### src/rtl/des_fp_serializer.sv
// DES output stage: applies IP^-1 to {R16,L16}, registers the ciphertext and streams it MSB-first in SER_W-bit beats.
// Beat 0 appears the cycle after capture; out_ready low freezes the beat and holds in_ready low until the last beat leaves.
module des_fp_serializer #(
    parameter int SER_W = 8
) (
    input  logic             clk,
    input  logic             rst_n,
    input  logic             in_valid,
    output logic             in_ready,
    input  logic [31:0]      l16,
    input  logic [31:0]      r16,
    output logic             out_valid,
    input  logic             out_ready,
    output logic [SER_W-1:0] out_data,
    output logic             out_last,
    output logic [63:0]      block_out,
    output logic             busy
);
    localparam int BEATS = 64 / SER_W;
    localparam int CW    = (BEATS > 1) ? $clog2(BEATS) : 1;
    localparam logic [CW-1:0] LAST_CNT = CW'(BEATS - 1);

    typedef enum logic {IDLE, SEND} state_t;

    state_t        state_q, state_d;
    logic [CW-1:0] cnt_q, cnt_d;
    logic [63:0]   shift_q, shift_d;
    logic [63:0]   block_q, block_d;
    logic [63:0]   pre, cph;
    logic          last_beat, capture, accept;

    // DES bit n (1 = MSB) lives at vector index 64-n.
    assign pre = {r16, l16};

    for (genvar gi = 1; gi <= 64; gi++) begin : g_fp
        localparam int K   = (gi - 1) % 8;
        localparam int R   = (gi - 1) / 8;
        localparam int SRC = ((K % 2) == 0) ? (40 + 4 * K - R) : (4 + 4 * K - R);
        assign cph[64-gi] = pre[64-SRC];
    end

    assign last_beat = (cnt_q == LAST_CNT);

    // in_ready reaches back through out_ready so a new block can land on the last beat without a bubble.
    always_comb begin
        out_valid = 1'b0;
        out_last  = 1'b0;
        busy      = 1'b0;
        in_ready  = 1'b0;
        out_data  = '0;
        if (rst_n) begin
            out_valid = (state_q == SEND);
            busy      = (state_q == SEND);
            out_last  = (state_q == SEND) && last_beat;
            in_ready  = (state_q == IDLE) || (out_ready && last_beat);
            out_data  = shift_q[63 -: SER_W];
        end
    end

    assign capture   = in_valid && in_ready;
    assign accept    = out_valid && out_ready;
    assign block_out = block_q;

    always_comb begin
        state_d = state_q;
        cnt_d   = cnt_q;
        shift_d = shift_q;
        block_d = block_q;
        if (accept && !last_beat) begin
            shift_d = shift_q << SER_W;
            cnt_d   = cnt_q + 1'b1;
        end
        if (accept && last_beat) begin
            state_d = IDLE;
        end
        if (capture) begin
            state_d = SEND;
            cnt_d   = '0;
            shift_d = cph;
            block_d = cph;
        end
    end

    always_ff @(posedge clk) begin
        if (!rst_n) begin
            state_q <= IDLE;
            cnt_q   <= '0;
            shift_q <= '0;
            block_q <= '0;
        end else begin
            state_q <= state_d;
            cnt_q   <= cnt_d;
            shift_q <= shift_d;
            block_q <= block_d;
        end
    end
endmodule

### config.mk
export PLATFORM = asap7
export DESIGN_NAME = des_fp_serializer
export DESIGN_NICKNAME = d
export VERILOG_FILES = /design/src/rtl/des_fp_serializer.sv
export SDC_FILE = /design/constraint.sdc
export NUM_CORES = 1
export LEC_CHECK = 0
export CAP_MARGIN = 20
export CORE_MARGIN = 1
export CORE_UTILIZATION = 50
export CORNER = TC
export DETAILED_ROUTE_END_ITERATION = 8
export DONT_BUFFER_PORTS = 1
export PLACE_DENSITY_LB_ADDON = 0.12
export RECOVER_POWER = 100
export SYNTH_ARGS = -nofsm -noshare
export SYNTH_HDL_FRONTEND = slang
export SYNTH_SLANG_ARGS = --single-unit
export TNS_END_PERCENT = 20
### constraint.sdc
# times in ps, capacitances in fF
create_clock -name clk -period 350 [get_ports clk]
set_input_delay 35 -clock clk [delete_from_list [all_inputs] [get_ports clk]]
set_output_delay 35 -clock clk [all_outputs]
set_load 2 [all_outputs]
### After elaboration in Yosys (flattened, before gate mapping)

Index checks and enable logic that the tools add are counted.

| word-level totals | value |
|---|---|
| memories kept | 0 |
| input port bits | 68 |
| output and inout bits | 76 |
| bits in latches | 0 |
| bits in read-only memories | 0 |
| RAM bits | 0 |
| bits in registers | 132 |

| cells by class | value |
|---|---|
| muxes and demuxes | 8 |
| $add $sub $neg | 1 |
| $mul | 0 |
| bitwise gates (word level) | 2 |
| shift operators | 0 |
| divide/modulo/power cells | 0 |
| reductions and logical operators | 11 |
| magnitude comparators | 0 |
| equal/unequal tests | 1 |

Operators with widths:

| operator | number |
|---|---|
| $mux 64 | 2 |
| $mux 8 | 1 |
| $logic_and 1x1->1 | 6 |
| $mux 1 | 5 |
| $reduce_bool 2->1 | 2 |
| $add 3x1->3 const B | 1 |
| $eq 3x3->1 const B | 1 |
| $not 1->1 | 2 |
| $reduce_or 2->1 | 1 |
| $logic_not 1->1 | 1 |
| $logic_or 1x1->1 | 1 |

### Logic depth before layout (Yosys ltp)

Gate-level depths: netlist of the first run.

| depth | value |
|---|---|
| depth after elaboration | 6 |
| depth in mapped cells | 7 |
| depth with buffers taken out | 4 |

### Least setup slack after synthesis of the first run

No wires, ideal clock.

| timing path | value |
|---|---|
| path type | reg-to-reg |
| start | register cnt_q[0] |
| end | register shift_q[12] |
| setup slack | 83.6 ps |
| data arrival time | 246.0 ps |
| clock period less this slack | 266.4 ps |
| setup time | 20.3 ps |
| required time | 329.7 ps |
| buffers on the path | 3 |
| stages on the path, launching flop included | 8 |
| cells stage by stage | DFFHQNx1 NOR3x1 AO21x2 BUFx6f AOI21x1 BUFx6f BUFx6f AO32x2 |

| on the way | value |
|---|---|
| word-level cells in the longest chain between the ends | 6 |
| elaborated cells between the ends (all ways) | 9 |
| classes of those cells | eq/ne: 1; mux: 2; reduce/logical: 6 |

Ends and longest elaborated chain:

| what | line | source |
|---|---|---|
| from (decl) | 26 | `logic [CW-1:0] cnt_q, cnt_d;` |
| from (signal assigned) | 92 | `cnt_q <= cnt_d;` |
| $eq 3x3->1 (*) | 42 | `assign last_beat = (cnt_q == LAST_CNT);` |
| $logic_and 1x1->1 | 55 | `in_ready = (state_q == IDLE) \|\| (out_ready && last_beat);` |
| $logic_or 1x1->1 | 55 |  |
| $mux 1 | 51 | `if (rst_n) begin` |
| $logic_and 1x1->1 | 60 | `assign capture = in_valid && in_ready;` |
| $mux 64 or $reduce_bool 2->1 (tied branches) | - |  |
| to (signal assigned) | 93 | `shift_q <= shift_d;` |
| to (decl) | 27 | `logic [63:0] shift_q, shift_d;` |

Mark *: on every way between the ends. The rest lies on a longest branch, timed or not.
A chain may end at the register's enable or synchronous reset.

### Worst setup path in the final report of the first run

| timing path | value |
|---|---|
| start | register cnt_q[1] |
| end | output port in_ready |

| on the way | value |
|---|---|
| word-level cells in the longest chain between the ends | 4 |

Ends and longest elaborated chain:

| what | line | source |
|---|---|---|
| $eq 3x3->1 | 42 |  |
| $logic_and 1x1->1 | 55 |  |
| $logic_or 1x1->1 | 55 |  |
| $mux 1 | 51 |  |
| to (decl) | 9 | `output logic in_ready,` |

Every way passes these cells.

==> metrics list, run 1 <==
* HPWL after detailed placement: 999 um
* Synthesis-to-layout area growth: 30.96%
* Share of the clock period used by the worst path: 95.04%
* Final-stage net count: 839
- The clock reaches the later pin of the worst-skew pair after 83 ps.
- TritonCTS buffer count: 17
- Setup slack after layout: 17.36 ps
- At the pin with the least slew margin, the transition time is 192.9 ps.
- After filler insertion, the fill cell instance count of the layout stands at 759.
- Port buffering added 0 buffers.
* Number of vias after detailed routing: 6106
- Required time worst endpoint: 315 ps
- After synthesis, the netlist uses 24 different library cells.
* Hold violation total from the final report: 0
- Yosys Warn Count: 1
- Setup CP Type: flip-flop to output port
- Largest buffer count on any clock path: 2
- Counting flops and latches in the post-synthesis netlist gives 132.
- In the detailed route, the total length drawn on M3 is 895 um.
- Antenna diode count: 0
* Most used flip-flop cell after synthesis: DFFHQNx1_ASAP7_75t_R
- Along the worst path, the maximum fanout reaches 23.
- Once the floorplan was initialized, standard cells occupied 50.73% of the core.
- The clock tree synthesis step divided the H-tree into 4 levels.
- Sequential cell area fraction in the yosys report: 51.17%
- DRC violation count after routing: 0
* Fraction of layout cells with a size suffix above 1: 41.45%
- Including well taps, the total number of placed cells is 586.
- Design Power: 1.123 mW
- Synthesis produced 536 cells.
- For this run, asynchronously set or reset flops after synthesis account for 0%.
- After the flow finishes, the layout carries non-filler instances totaling 874.
* Post-Syn Area: 75.22 um2
- After global routing the overflow that remains totals 0.
- The worst path needs 332.6 ps of the cycle, external delays included.
- Data arrival time at the worst-slack endpoint: 298 ps
- In this run the power density over the cells is 11400 nW/um2.
* Clock Root Buffer: BUFx4_ASAP7_75t_R
- Global routing M3 resource utilization: 17.64%
- Nature of the critical path endpoint: output port
- CP peak stage delay: 67 ps
- Drt first pass iters: 4
- Register area: 38.49 um2
* Via count of the first global-routing pass: 5229
- The number of nets in the synthesized netlist is 604.
- The max-slew violation count is 0.
* Crit path max-delay cell type: DFFHQNx1_ASAP7_75t_R
* Die Footprint: 203.5 um2
* Placer Congestion: 0.5520
- Busiest layer in global routing: M2
- Global routing used 20.10% of the available M2 tracks.
- Clock skew on the completed layout was measured at 5.110 ps.
- Status: finished clean
- The die is 14.27 um tall.
- Overall die width: 14.27 um
- Area of the placeable core: 148.3 um2
- Leak Pwr: 86.47 nW
- Cell breakdown of the critical path: NOR3x1 > AO21x2 > AND2x4 > BUFx4f
- Total of endpoints with negative setup slack in the final report: 0
- Maximum number of pins on one net before global-route repair: 71
* Worst slew margin relative to its limit: 39.73%
- The routed design uses 178 um of M4 wire.
* Total track usage: 9.388%
- For this block, the routed nets add up to 1758 um of wire.
* M2 layer wirelength in the final routing: 606 um
- TritonCTS built the clock tree.
- Number of core rows: 45
* Avg Synthesized Cell Area: 0.1403 um2
- The detailed router finished its first iteration with 145 violations.
- Summing all multi-input logic gate instances after layout gives 29.32 um2.
- Max-cap violations in this run came to 0.
- Clock transition time at the flip-flop clock pins of the worst setup and hold paths: 14 ps
- In the routed layout, each cell is associated on average with a via count of 6.986.
* WL/cell: 2.011 um
- IR analysis of the VDD net gives a maximum drop of 3.410 mV.
* Sort of element at the start of the critical path: flip-flop
- Worst slack at placement: 56.65 ps
* Top-level port count: 144
- Detail Route Antenna Nets: 0
* Path type of the worst min-delay path: primary input to flip-flop
- Based on the critical path, the design can be clocked at up to 3.006 GHz.
* First-pass GRT wire length: 2481 um
- For the final routed database, the setup TNS stands at 0 ps.
- CTS saw 132 sinks.
- In the global route stage, M4 resource usage came out at 3.977%.
* Setup repair after global routing missed its margin: no
## metal layers
layer / up-vias / share of wire [%]
M5: 0 / 4.4
M7: - / 0
M6: 0 / 0
M1: 2360 / -
M3: 426 / 51
M4: 99 / 10
M2: 3221 / 34
## cells in the mapped netlist (8+ instances only)
master	count	area (um2)
AND3x1_ASAP7_75t_R	9	0.7873
BUFx2_ASAP7_75t_R	34	2.479
DFFHQNx1_ASAP7_75t_R	132	38.49
AO32x1_ASAP7_75t_R	103	12.01
AOI21x1_ASAP7_75t_R	11	1.283
NAND2x1_ASAP7_75t_R	111	9.710
OA21x2_ASAP7_75t_R	8	0.8165
AO21x1_ASAP7_75t_R	8	0.6998
AO32x2_ASAP7_75t_R	8	1.050
BUFx6f_ASAP7_75t_R	12	1.750
INVx1_ASAP7_75t_R	68	2.974
NOR2x1_ASAP7_75t_R	9	0.7873
## worst max-delay path: cells and delay by family, from the launching register on
family,cells,cell delay [ps]
flip-flops,1,67
AND/OR/NAND/NOR,2,62
AO/OA/AOI/OAI,1,38
buffers and inverters,1,37
## logic make-up after synthesis
logic type	share of synthesized area, %
flip-flops	51.17
XOR/XNOR	0.2132
AO/OA/AOI/OAI	21.88
buffers and inverters	9.924
AND/OR/NAND/NOR	16.81
## layout by cell type (no fill, tap or decap), types with 2 or more instances in the layout
master                synthesis  routed
BUFx2_ASAP7_75t_R            34     257
DFFHQNx1_ASAP7_75t_R        132     132
NAND2x1_ASAP7_75t_R         111     111
AO32x1_ASAP7_75t_R          103     103
INVx1_ASAP7_75t_R            68      68
BUFx10_ASAP7_75t_R            0      19
AOI21x1_ASAP7_75t_R          11      11
NOR2x1_ASAP7_75t_R            9       9
AND3x1_ASAP7_75t_R            9       9
AO32x2_ASAP7_75t_R            8       8
OA21x2_ASAP7_75t_R            8       8
AO21x1_ASAP7_75t_R            8       8
BUFx3_ASAP7_75t_R             3       7
AND2x2_ASAP7_75t_R            6       5
INVx3_ASAP7_75t_R             0       4
BUFx6f_ASAP7_75t_R           12       4
OR4x1_ASAP7_75t_R             3       3
BUFx4f_ASAP7_75t_R            0       3
OR2x2_ASAP7_75t_R             2       2
OA211x2_ASAP7_75t_R           2       2
## sequential cells by signal, indices dropped and copies added (netlist names)
signal     flops
state_q        1
block_out     64
shift_q       64
cnt_q          3
## per-stage QoR
| step | utilization [%] | area, um2 | hold slack (ps) |
|---|---|---|---|
| after floorplan | - | 75.22 | 41.96 |
| after global placement | 50.20 | 74.43 | 42.15 |
| after detailed placement | 50.20 | 74.43 | 42.38 |
| after CTS | 59.93 | 88.87 | -43.69 |
| after global routing | 66.43 | 98.50 | -0.3817 |
| final | 66.43 | 98.50 | 4.867 |
## area by class of cell
type,instances,area share (%)
clock buffer,27,5.018
sequential,132,39.08
timing repair buffer,265,20.06
tap,90,2.664
clock inverter,5,0.3996
multi-input combinational,287,29.77
inverter,68,3.020
## what timing repair did
| item | 4_1_cts | 5_1_grt |
|---|---|---|
| pin swaps | 0 | 1 |
| endpoints found under the hold margin | 129 | 111 |
| setup buffers | 0 | 6 |
| hold buffers | 124 | 126 |
| gates resized for setup | 1 | 0 |
| endpoints found under the setup margin | 1 | 1 |
## power by group
part	internal (mW)	switching [mW]	leakage, nW
clock network	0.291	0.175	7.65
registers	0.488	0.0178	29.6
logic	0.0766	0.0748	49.2
## worst paths after layout
path / startpoint / to / slack, ps / cells past startpoint
hold / removal: l16[7] / block_out[1]$_SDFFE_PN0P_ / 5 / 4
setup / recovery: cnt_q[1]$_SDFFE_PP0P_ / in_ready / 17 / 4
setup reg to reg: cnt_q[1]$_SDFFE_PP0P_ / shift_q[18]$_SDFFE_PN0P_ / 29 / 6
hold reg to reg: block_out[56]$_SDFFE_PN0P_ / block_out[56]$_SDFFE_PN0P_ / 73 / 2
Power figures use the tool's default switching activity.
==> run 2: changes to the inputs <==
--- a/config.mk
+++ b/config.mk
@@ -5,6 +5,7 @@
 export SDC_FILE = /design/constraint.sdc
 export NUM_CORES = 1
 export LEC_CHECK = 0
+export ABC_AREA = 1
 export CAP_MARGIN = 20
 export CORE_MARGIN = 1
 export CORE_UTILIZATION = 50
==> metrics list, run 2 <==
* M4 wire length: 144 um
* Remaining Overflow, GRT: 0
- Number of vias per cell: 6.147
* WL/cell: 1.753 um
* M2 layer wirelength in the final routing: 632 um
* Sequential cell area fraction in the yosys report: 45.07%
- DRC violation count after routing: 0
- The library cell used most frequently in the layout, excluding fill and tap cells, is BUFx2_ASAP7_75t_R.
- Max Slew Vio Count: 0
- Total of endpoints with negative setup slack in the final report: 4
* Crit path max-delay cell type: DFFHQNx1_ASAP7_75t_R
* Transition time at the pin with the least slew margin: 255.5 ps
- Along the worst hold path, the cell count comes to 4.
- Final instance count without filler cells: 948
- For the finished layout, the period the worst path requires is 355.3 ps.
* Most used flip-flop cell after synthesis: DFFHQNx1_ASAP7_75t_R
- The tool flagged a number of max-cap violations equal to 0.
- Sorting the synthesized cells by area gives the leading types as DFFHQNx1_ASAP7_75t_R 45%, NOR2x1_ASAP7_75t_R 12%, AO21x1_ASAP7_75t_R 11%, AOI21x1_ASAP7_75t_R 9.3%, NAND2x1_ASAP7_75t_R 7.7%.
- The checks that failed: negative setup slack.
- Worst-path maximum fanout: 111
- The cell area that synthesis handed to floorplanning was 85.41 um2.
- Clock transition time at the flip-flop clock pins of the worst setup and hold paths: 13 ps
- Commonest non-fill, non-tap cells in the layout: 157 x BUFx2_ASAP7_75t_R, 133 x INVx1_ASAP7_75t_R, 132 x DFFHQNx1_ASAP7_75t_R, 110 x AO21x1_ASAP7_75t_R, 107 x NOR2x1_ASAP7_75t_R
* Die Footprint: 227.1 um2
- Area of the placeable core: 168.7 um2
- Power dissipated by switching net loads: 0.2785 mW
- Combinational logic is responsible for 14.7% of the overall power.
- Nature of the critical path endpoint: flip-flop
- The final route contains 5827 vias.
- Clock latency on the worst-skew pair, taken at its later pin, is 82 ps.
- Sort of element at the start of the critical path: flip-flop
- Top layer reached by signal wires: M5
- Number of instances in the synthesized netlist: 704
* Initial Utilization: 50.64%
* Avg Synthesized Cell Area: 0.1213 um2
* Top Family by Delay on Critical Path: simple AND/OR/NAND/NOR gates
* Drt first pass iters: 3
* Largest buffer count on any clock path: 2
- The repair_antennas step left the layout with diodes totalling 0.
- In this run, placement finished with an instance count of 769.
* Synthesis-to-layout area growth: 19.99%
* Maximum clock rate: 2.815 GHz
- Setup repair after global routing left no endpoint under its margin.
* Detail Route Antenna Nets: 0
- Total Routed Length: 1662 um
* Height of the chip: 15.07 um
- M3 wire length: 798 um
* Status: finished with violations
* Maximum number of pins on one net before global-route repair: 112
- Summed over its instances, the top area cell type makes up 45.07% of the synthesized netlist area.
* Clk pwr share: 40.0%
- Placer Congestion: 0.5501
* Clock sink count: 132
- Overall die width: 15.07 um
* Power density over the cells: 10970 nW/um2
- Counting every net in the synthesized netlist gives 772.
- Buffers added to address setup during post-CTS repair amount to 0.
- Share of the clock period used by the worst path: 101.5%
* Leak Pwr: 88.92 nW
* Cell type with the highest aggregate area in the netlist: DFFHQNx1_ASAP7_75t_R
- H-tree depth reported by CTS: 4
- Global routing used 9.141% of the available tracks across all layers.
- First-pass GRT wire length: 2682 um
* R2r worst-path depth: 8
- Sequential fraction of design power: 45.3%
- Violation count after the first detailed-route iteration: 64
- Required time worst endpoint: 424 ps
- Share of total power consumed by net switching: 24.78%
* Clock Root Buffer: BUFx4_ASAP7_75t_R
- Final-stage net count: 910
- Yosys Warn Count: 1
* Most common cell in the netlist: INVx1_ASAP7_75t_R
- Setup CP Type: flip-flop to flip-flop
- After synthesis, the netlist uses 20 different library cells.
- Number of core rows: 48
- For this run, asynchronously set or reset flops after synthesis account for 0%.
- The tightest min-delay check is of the primary input to flip-flop type.
* Setup slack after layout: -5.271 ps
* Top cells by instance count after synthesis: 133 x INVx1_ASAP7_75t_R, 132 x DFFHQNx1_ASAP7_75t_R, 118 x NOR2x1_ASAP7_75t_R
- Via count of the first global-routing pass: 5849
- Top-level port count: 144
* Worst path buffer plus inverter count: 1
- Cell breakdown of the critical path: NOR2x2 > NAND3x1 > AOI21x1 > NAND2x2 > BUFx24 > NOR2x2 > AOI21x1 > NOR2x1
- CP peak stage delay: 66 ps
* Internal power: 0.8452 mW
- Headroom to the max-slew limit came out at 20.15%.
- Maximum resistive drop on vdd: 3.342 mV
* Clock Skew: 4.404 ps
- For the worst setup path, the data arrival time is 429 ps.
- The final hold violation count is 0.
- In this run the number of cells on the critical path is 8.
- After layout, the design draws a total of 1.124 mW.
- The wire-length estimate of the detail-placed layout is 1092 um.
- During placement, the flow inserted port buffers numbering 0.
- Total of fill cells in the finished design: 874
* Fraction of layout cells with a size suffix above 1: 24.77%
- TritonCTS built the clock tree.
* Register bit total from synthesis: 132
* TritonCTS buffer count: 17
-- run 2: per-layer routing --
metal	vias up	GRT usage, %
M1	2416	-
M2	3049	18.89
M3	266	18.45
M4	96	3.776
M5	0	3.551
M6	0	0
M7	-	0
-- run 2: logic make-up (layout without fill, tap and decap cells) --
kind of cell / Yosys count / after routing / synth area share (%)
compound gates: 192 / 192 / 22.43
xor+xnor: 1 / 1 / 0.1878
buf+inv: 176 / 324 / 11.06
flops: 132 / 132 / 45.07
simple gates: 203 / 203 / 21.25
-- run 2: worst reg2reg max path, stage delays in order, from the launching register on --
cell and delay (ps):
DFFHQNx1_ASAP7_75t_R 66, NOR2x2_ASAP7_75t_R 27, NAND3x1_ASAP7_75t_R 19, AOI21x1_ASAP7_75t_R 18, NAND2x2_ASAP7_75t_R 19, BUFx24_ASAP7_75t_R 39
NOR2x2_ASAP7_75t_R 119, AOI21x1_ASAP7_75t_R 25, NOR2x1_ASAP7_75t_R 16
-- run 2: area by class of cell --
cell class / instances / area [um2] / area share [%]
Inverter: 136 / 6.036 / 5.890
Multi-Input combinational cell: 396 / 38.11 / 37.19
Clock inverter: 1 / 0.07290 / 0.07113
Timing Repair Buffer: 159 / 12.01 / 11.72
Tap cell: 96 / 2.799 / 2.732
Sequential cell: 132 / 38.49 / 37.56
Clock buffer: 28 / 4.957 / 4.837
-- run 2: timing repair --
| action | CTS | global route |
|---|---|---|
| gates resized for setup | 0 | 15 |
| hold buffers | 150 | 0 |
| endpoints found under the setup margin | 0 | 38 |
| hold endpoints to repair | 132 | 0 |
-- run 2: final timing paths --
kind,slack (ps),startpoint,to
setup reg to reg,-5,cnt_q[0]$_SDFFE_PP0P_,shift_q[20]$_SDFFE_PN0P_
setup / recovery,-5,cnt_q[0]$_SDFFE_PP0P_,shift_q[20]$_SDFFE_PN0P_
hold reg to reg,53,block_out[38]$_SDFFE_PN0P_,block_out[38]$_SDFFE_PN0P_
hold / removal,3,r16[27],block_out[38]$_SDFFE_PN0P_
-- run 2: through the flow --
stage          setup TNS [ps]  util [%]  area [um2]  hold slack (ps)  setup WS [ps]
2_1_floorplan               0         -       85.41            45.85          79.68
3_3_place_gp                0     50.97       85.96            47.89          52.23
3_5_place_dp                0     50.97       85.96            48.87          47.04
4_1_cts                     0     60.43       101.9           0.2224          18.00
5_1_grt                     0     60.76       102.5            1.315         0.9527
6_report               -13.05     60.76       102.5            2.959         -5.271
-- run 2: power by group through the flow --
stage          Sequential (mW)  Combinational (mW)  Clock, mW
3_3_place_gp             0.522               0.132          0
5_1_grt                  0.510               0.174      0.469
2_1_floorplan            0.520               0.125          0
4_1_cts                  0.509               0.163      0.455
6_report                 0.509               0.165      0.450
3_5_place_dp             0.522               0.133          0
==> run 3: changes to the inputs <==
--- a/config.mk
+++ b/config.mk
@@ -14,6 +14,7 @@
 export DONT_BUFFER_PORTS = 1
 export PLACE_DENSITY_LB_ADDON = 0.12
 export RECOVER_POWER = 100
+export SETUP_SLACK_MARGIN = 10.0
 export SYNTH_ARGS = -nofsm -noshare
 export SYNTH_HDL_FRONTEND = slang
 export SYNTH_SLANG_ARGS = --single-unit
==> metrics list, run 3 (synthesized netlist as in run 2, its figures left out) <==
- After clock tree synthesis, the clock-pin slew on the worst setup and hold paths is 13 ps.
- DRC violation count after routing: 0
- Summed negative setup slack over all endpoints: -92.33 ps
* Largest buffer count on any clock path: 2
* Clock insertion delay at the later pin of the skew report: 83 ps
- Clock Root Buffer: BUFx4_ASAP7_75t_R
- For this design, the slowest cell found on the critical path is DFFHQNx1_ASAP7_75t_R.
- For this run, the number of standard cells in the final layout without fillers is 948.
- Across the run, the number of max-cap violations was 0.
- In the layout the commonest cells are 155 x BUFx2_ASAP7_75t_R, 134 x INVx1_ASAP7_75t_R, 132 x DFFHQNx1_ASAP7_75t_R, 110 x AO21x1_ASAP7_75t_R, 107 x NOR2x1_ASAP7_75t_R.
* Setup slack after layout: -13.02 ps
- Final-stage net count: 910
- The number of antenna diodes in the final layout is 0.
- Top Family by Delay on Critical Path: simple AND/OR/NAND/NOR gates
* Leak Pwr: 89.12 nW
- Setup repair after global routing left no endpoint under its margin.
- Remaining Overflow, GRT: 0
- TritonCTS built the clock tree.
- TritonCTS buffer count: 17
* Number of buffers inserted to repair setup after CTS: 0
* Worst path buffer plus inverter count: 1
- The placed instances occupy a cell area of 85.96 um2.
* Maximum resistive drop on vdd: 3.335 mV
- Required time worst endpoint: 424 ps
- Placer Congestion: 0.5501
- Max Slew Vio Count: 0
* Placed cells: 769
* Power density over the cells: 10940 nW/um2
* Share of the clock period used by the worst path: 103.7%
* Violation count after the first detailed-route iteration: 60
- The critical path is of the flip-flop to flip-flop type.
- Path type of the worst min-delay path: primary input to flip-flop
* Sort of element at the start of the critical path: flip-flop
- Area of the placeable core: 168.7 um2
* Total track usage: 9.141%
- Of the cells placed in the final design, the portion with a size suffix greater than 1 is 24.65%.
* Worst-path maximum fanout: 111
- The clock tree synthesis step divided the H-tree into 4 levels.
* Top-level port count: 144
- Clock Skew: 4.522 ps
* Synthesis-to-layout area growth: 20.28%
- Entering global routing, the biggest net connects 112 pins.
- Number of vias per cell: 6.149
- Nature of the critical path endpoint: flip-flop
- The floorplan has 48 rows.
- Setup violations remaining at the end of the flow were counted as 14.
- Number of vias after detailed routing: 5829
- At the pin with the least slew margin, the transition time is 273.1 ps.
* Design Power: 1.124 mW
- In this run the tightest slew margin relative to its limit is 14.66%.
- The wire-length estimate of the detail-placed layout is 1092 um.
* Data arrival time at the worst-slack endpoint: 437 ps
- Buffers on Ports: 0
- Violated checks: negative setup slack
- Hold violation total from the final report: 0
* Die Footprint: 227.1 um2
* Height of the chip: 15.07 um
- Detail Route Antenna Nets: 0
- CP peak stage delay: 66 ps
- Via count of the first global-routing pass: 5849
- Clock sink count: 132
- The die is 15.07 um wide.
- Post-route design area: 102.7 um2
- Walking the worst path, the cells encountered are NOR2x2 > NAND3x1 > AOI21x1 > NAND2x2 > BUFx24 > NOR2x2 > AOI21x1 > NOR2x1.
- Initial Utilization: 50.64%
* First-pass GRT wire length: 2682 um
- Drt first pass iters: 4
- Worst slack at placement: 47.04 ps
- Total Routed Length: 1664 um
- Most common library cell in the layout ignoring fill and taps: BUFx2_ASAP7_75t_R
- Status: finished with violations
* Maximum clock rate: 2.755 GHz
- WL/cell: 1.755 um
* Clock period minus worst slack: 363.0 ps
[run 3: cell types whose count changed in the layout (fill, tap and decap cells not counted), sizes merged]
cell and change:
INV -1, CKINVDC +1
[run 3: path summary, 6_finish.rpt]
check	slack [ps]	start	to	cells past startpoint
max reg2reg	-13	cnt_q[0]$_SDFFE_PP0P_	shift_q[20]$_SDFFE_PN0P_	8
min	3	rst_n	shift_q[38]$_SDFFE_PN0P_	6
max	-13	cnt_q[0]$_SDFFE_PP0P_	shift_q[20]$_SDFFE_PN0P_	8
min reg2reg	53	block_out[38]$_SDFFE_PN0P_	block_out[38]$_SDFFE_PN0P_	1
[run 3: cell type report]
class / instances / area [um2]
Fill cell: 873 / 65.93
Sequential cell: 132 / 38.49
Clock inverter: 1 / 0.07290
Timing Repair Buffer: 159 / 12.06
Clock buffer: 28 / 4.957
Tap cell: 96 / 2.799
Multi-Input combinational cell: 396 / 38.11
Inverter: 136 / 6.240
[run 3: worst reg2reg max path: stages (launching register included)]
cell                  delay [ps]
DFFHQNx1_ASAP7_75t_R          66
NOR2x2_ASAP7_75t_R            27
NAND3x1_ASAP7_75t_R           19
AOI21x1_ASAP7_75t_R           18
NAND2x2_ASAP7_75t_R           19
BUFx24_ASAP7_75t_R            39
NOR2x2_ASAP7_75t_R           126
AOI21x1_ASAP7_75t_R           25
NOR2x1_ASAP7_75t_R            16
[run 3: through the flow]
step                      util (%)  hold slack, ps
final                        60.91           2.735
after global routing         60.91           1.315
after CTS                    60.43          0.2224
after detailed placement     50.97           48.87
after global placement       50.97           47.89
after floorplan                  -           45.85
[run 3: report_power, final]
part / leakage, nW / switching (mW) / internal [mW]
registers: 29.6 / 0.0168 / 0.492
clock network: 7.26 / 0.167 / 0.283
logic: 52.3 / 0.0953 / 0.0699
[run 3: per-layer routing]
| metal | part of all wire, % | global-route usage, % | wire, um | vias up |
|---|---|---|---|---|
| M3 | 48 | 18.45 | 798 | 243 |
| M2 | 38 | 18.89 | 640 | 3073 |
| M7 | 0 | 0 | 0 | - |
| M1 | - | - | - | 2416 |
| M6 | 0 | 0 | 0 | 0 |
| M4 | 8.5 | 3.776 | 141 | 97 |
| M5 | 5.0 | 3.551 | 84 | 0 |
[run 3: repair_timing]
action	in CTS	in global routing
resized for setup	0	18
hold buffers	150	0
endpoints found under the hold margin	132	0
endpoints found under the setup margin	0	50
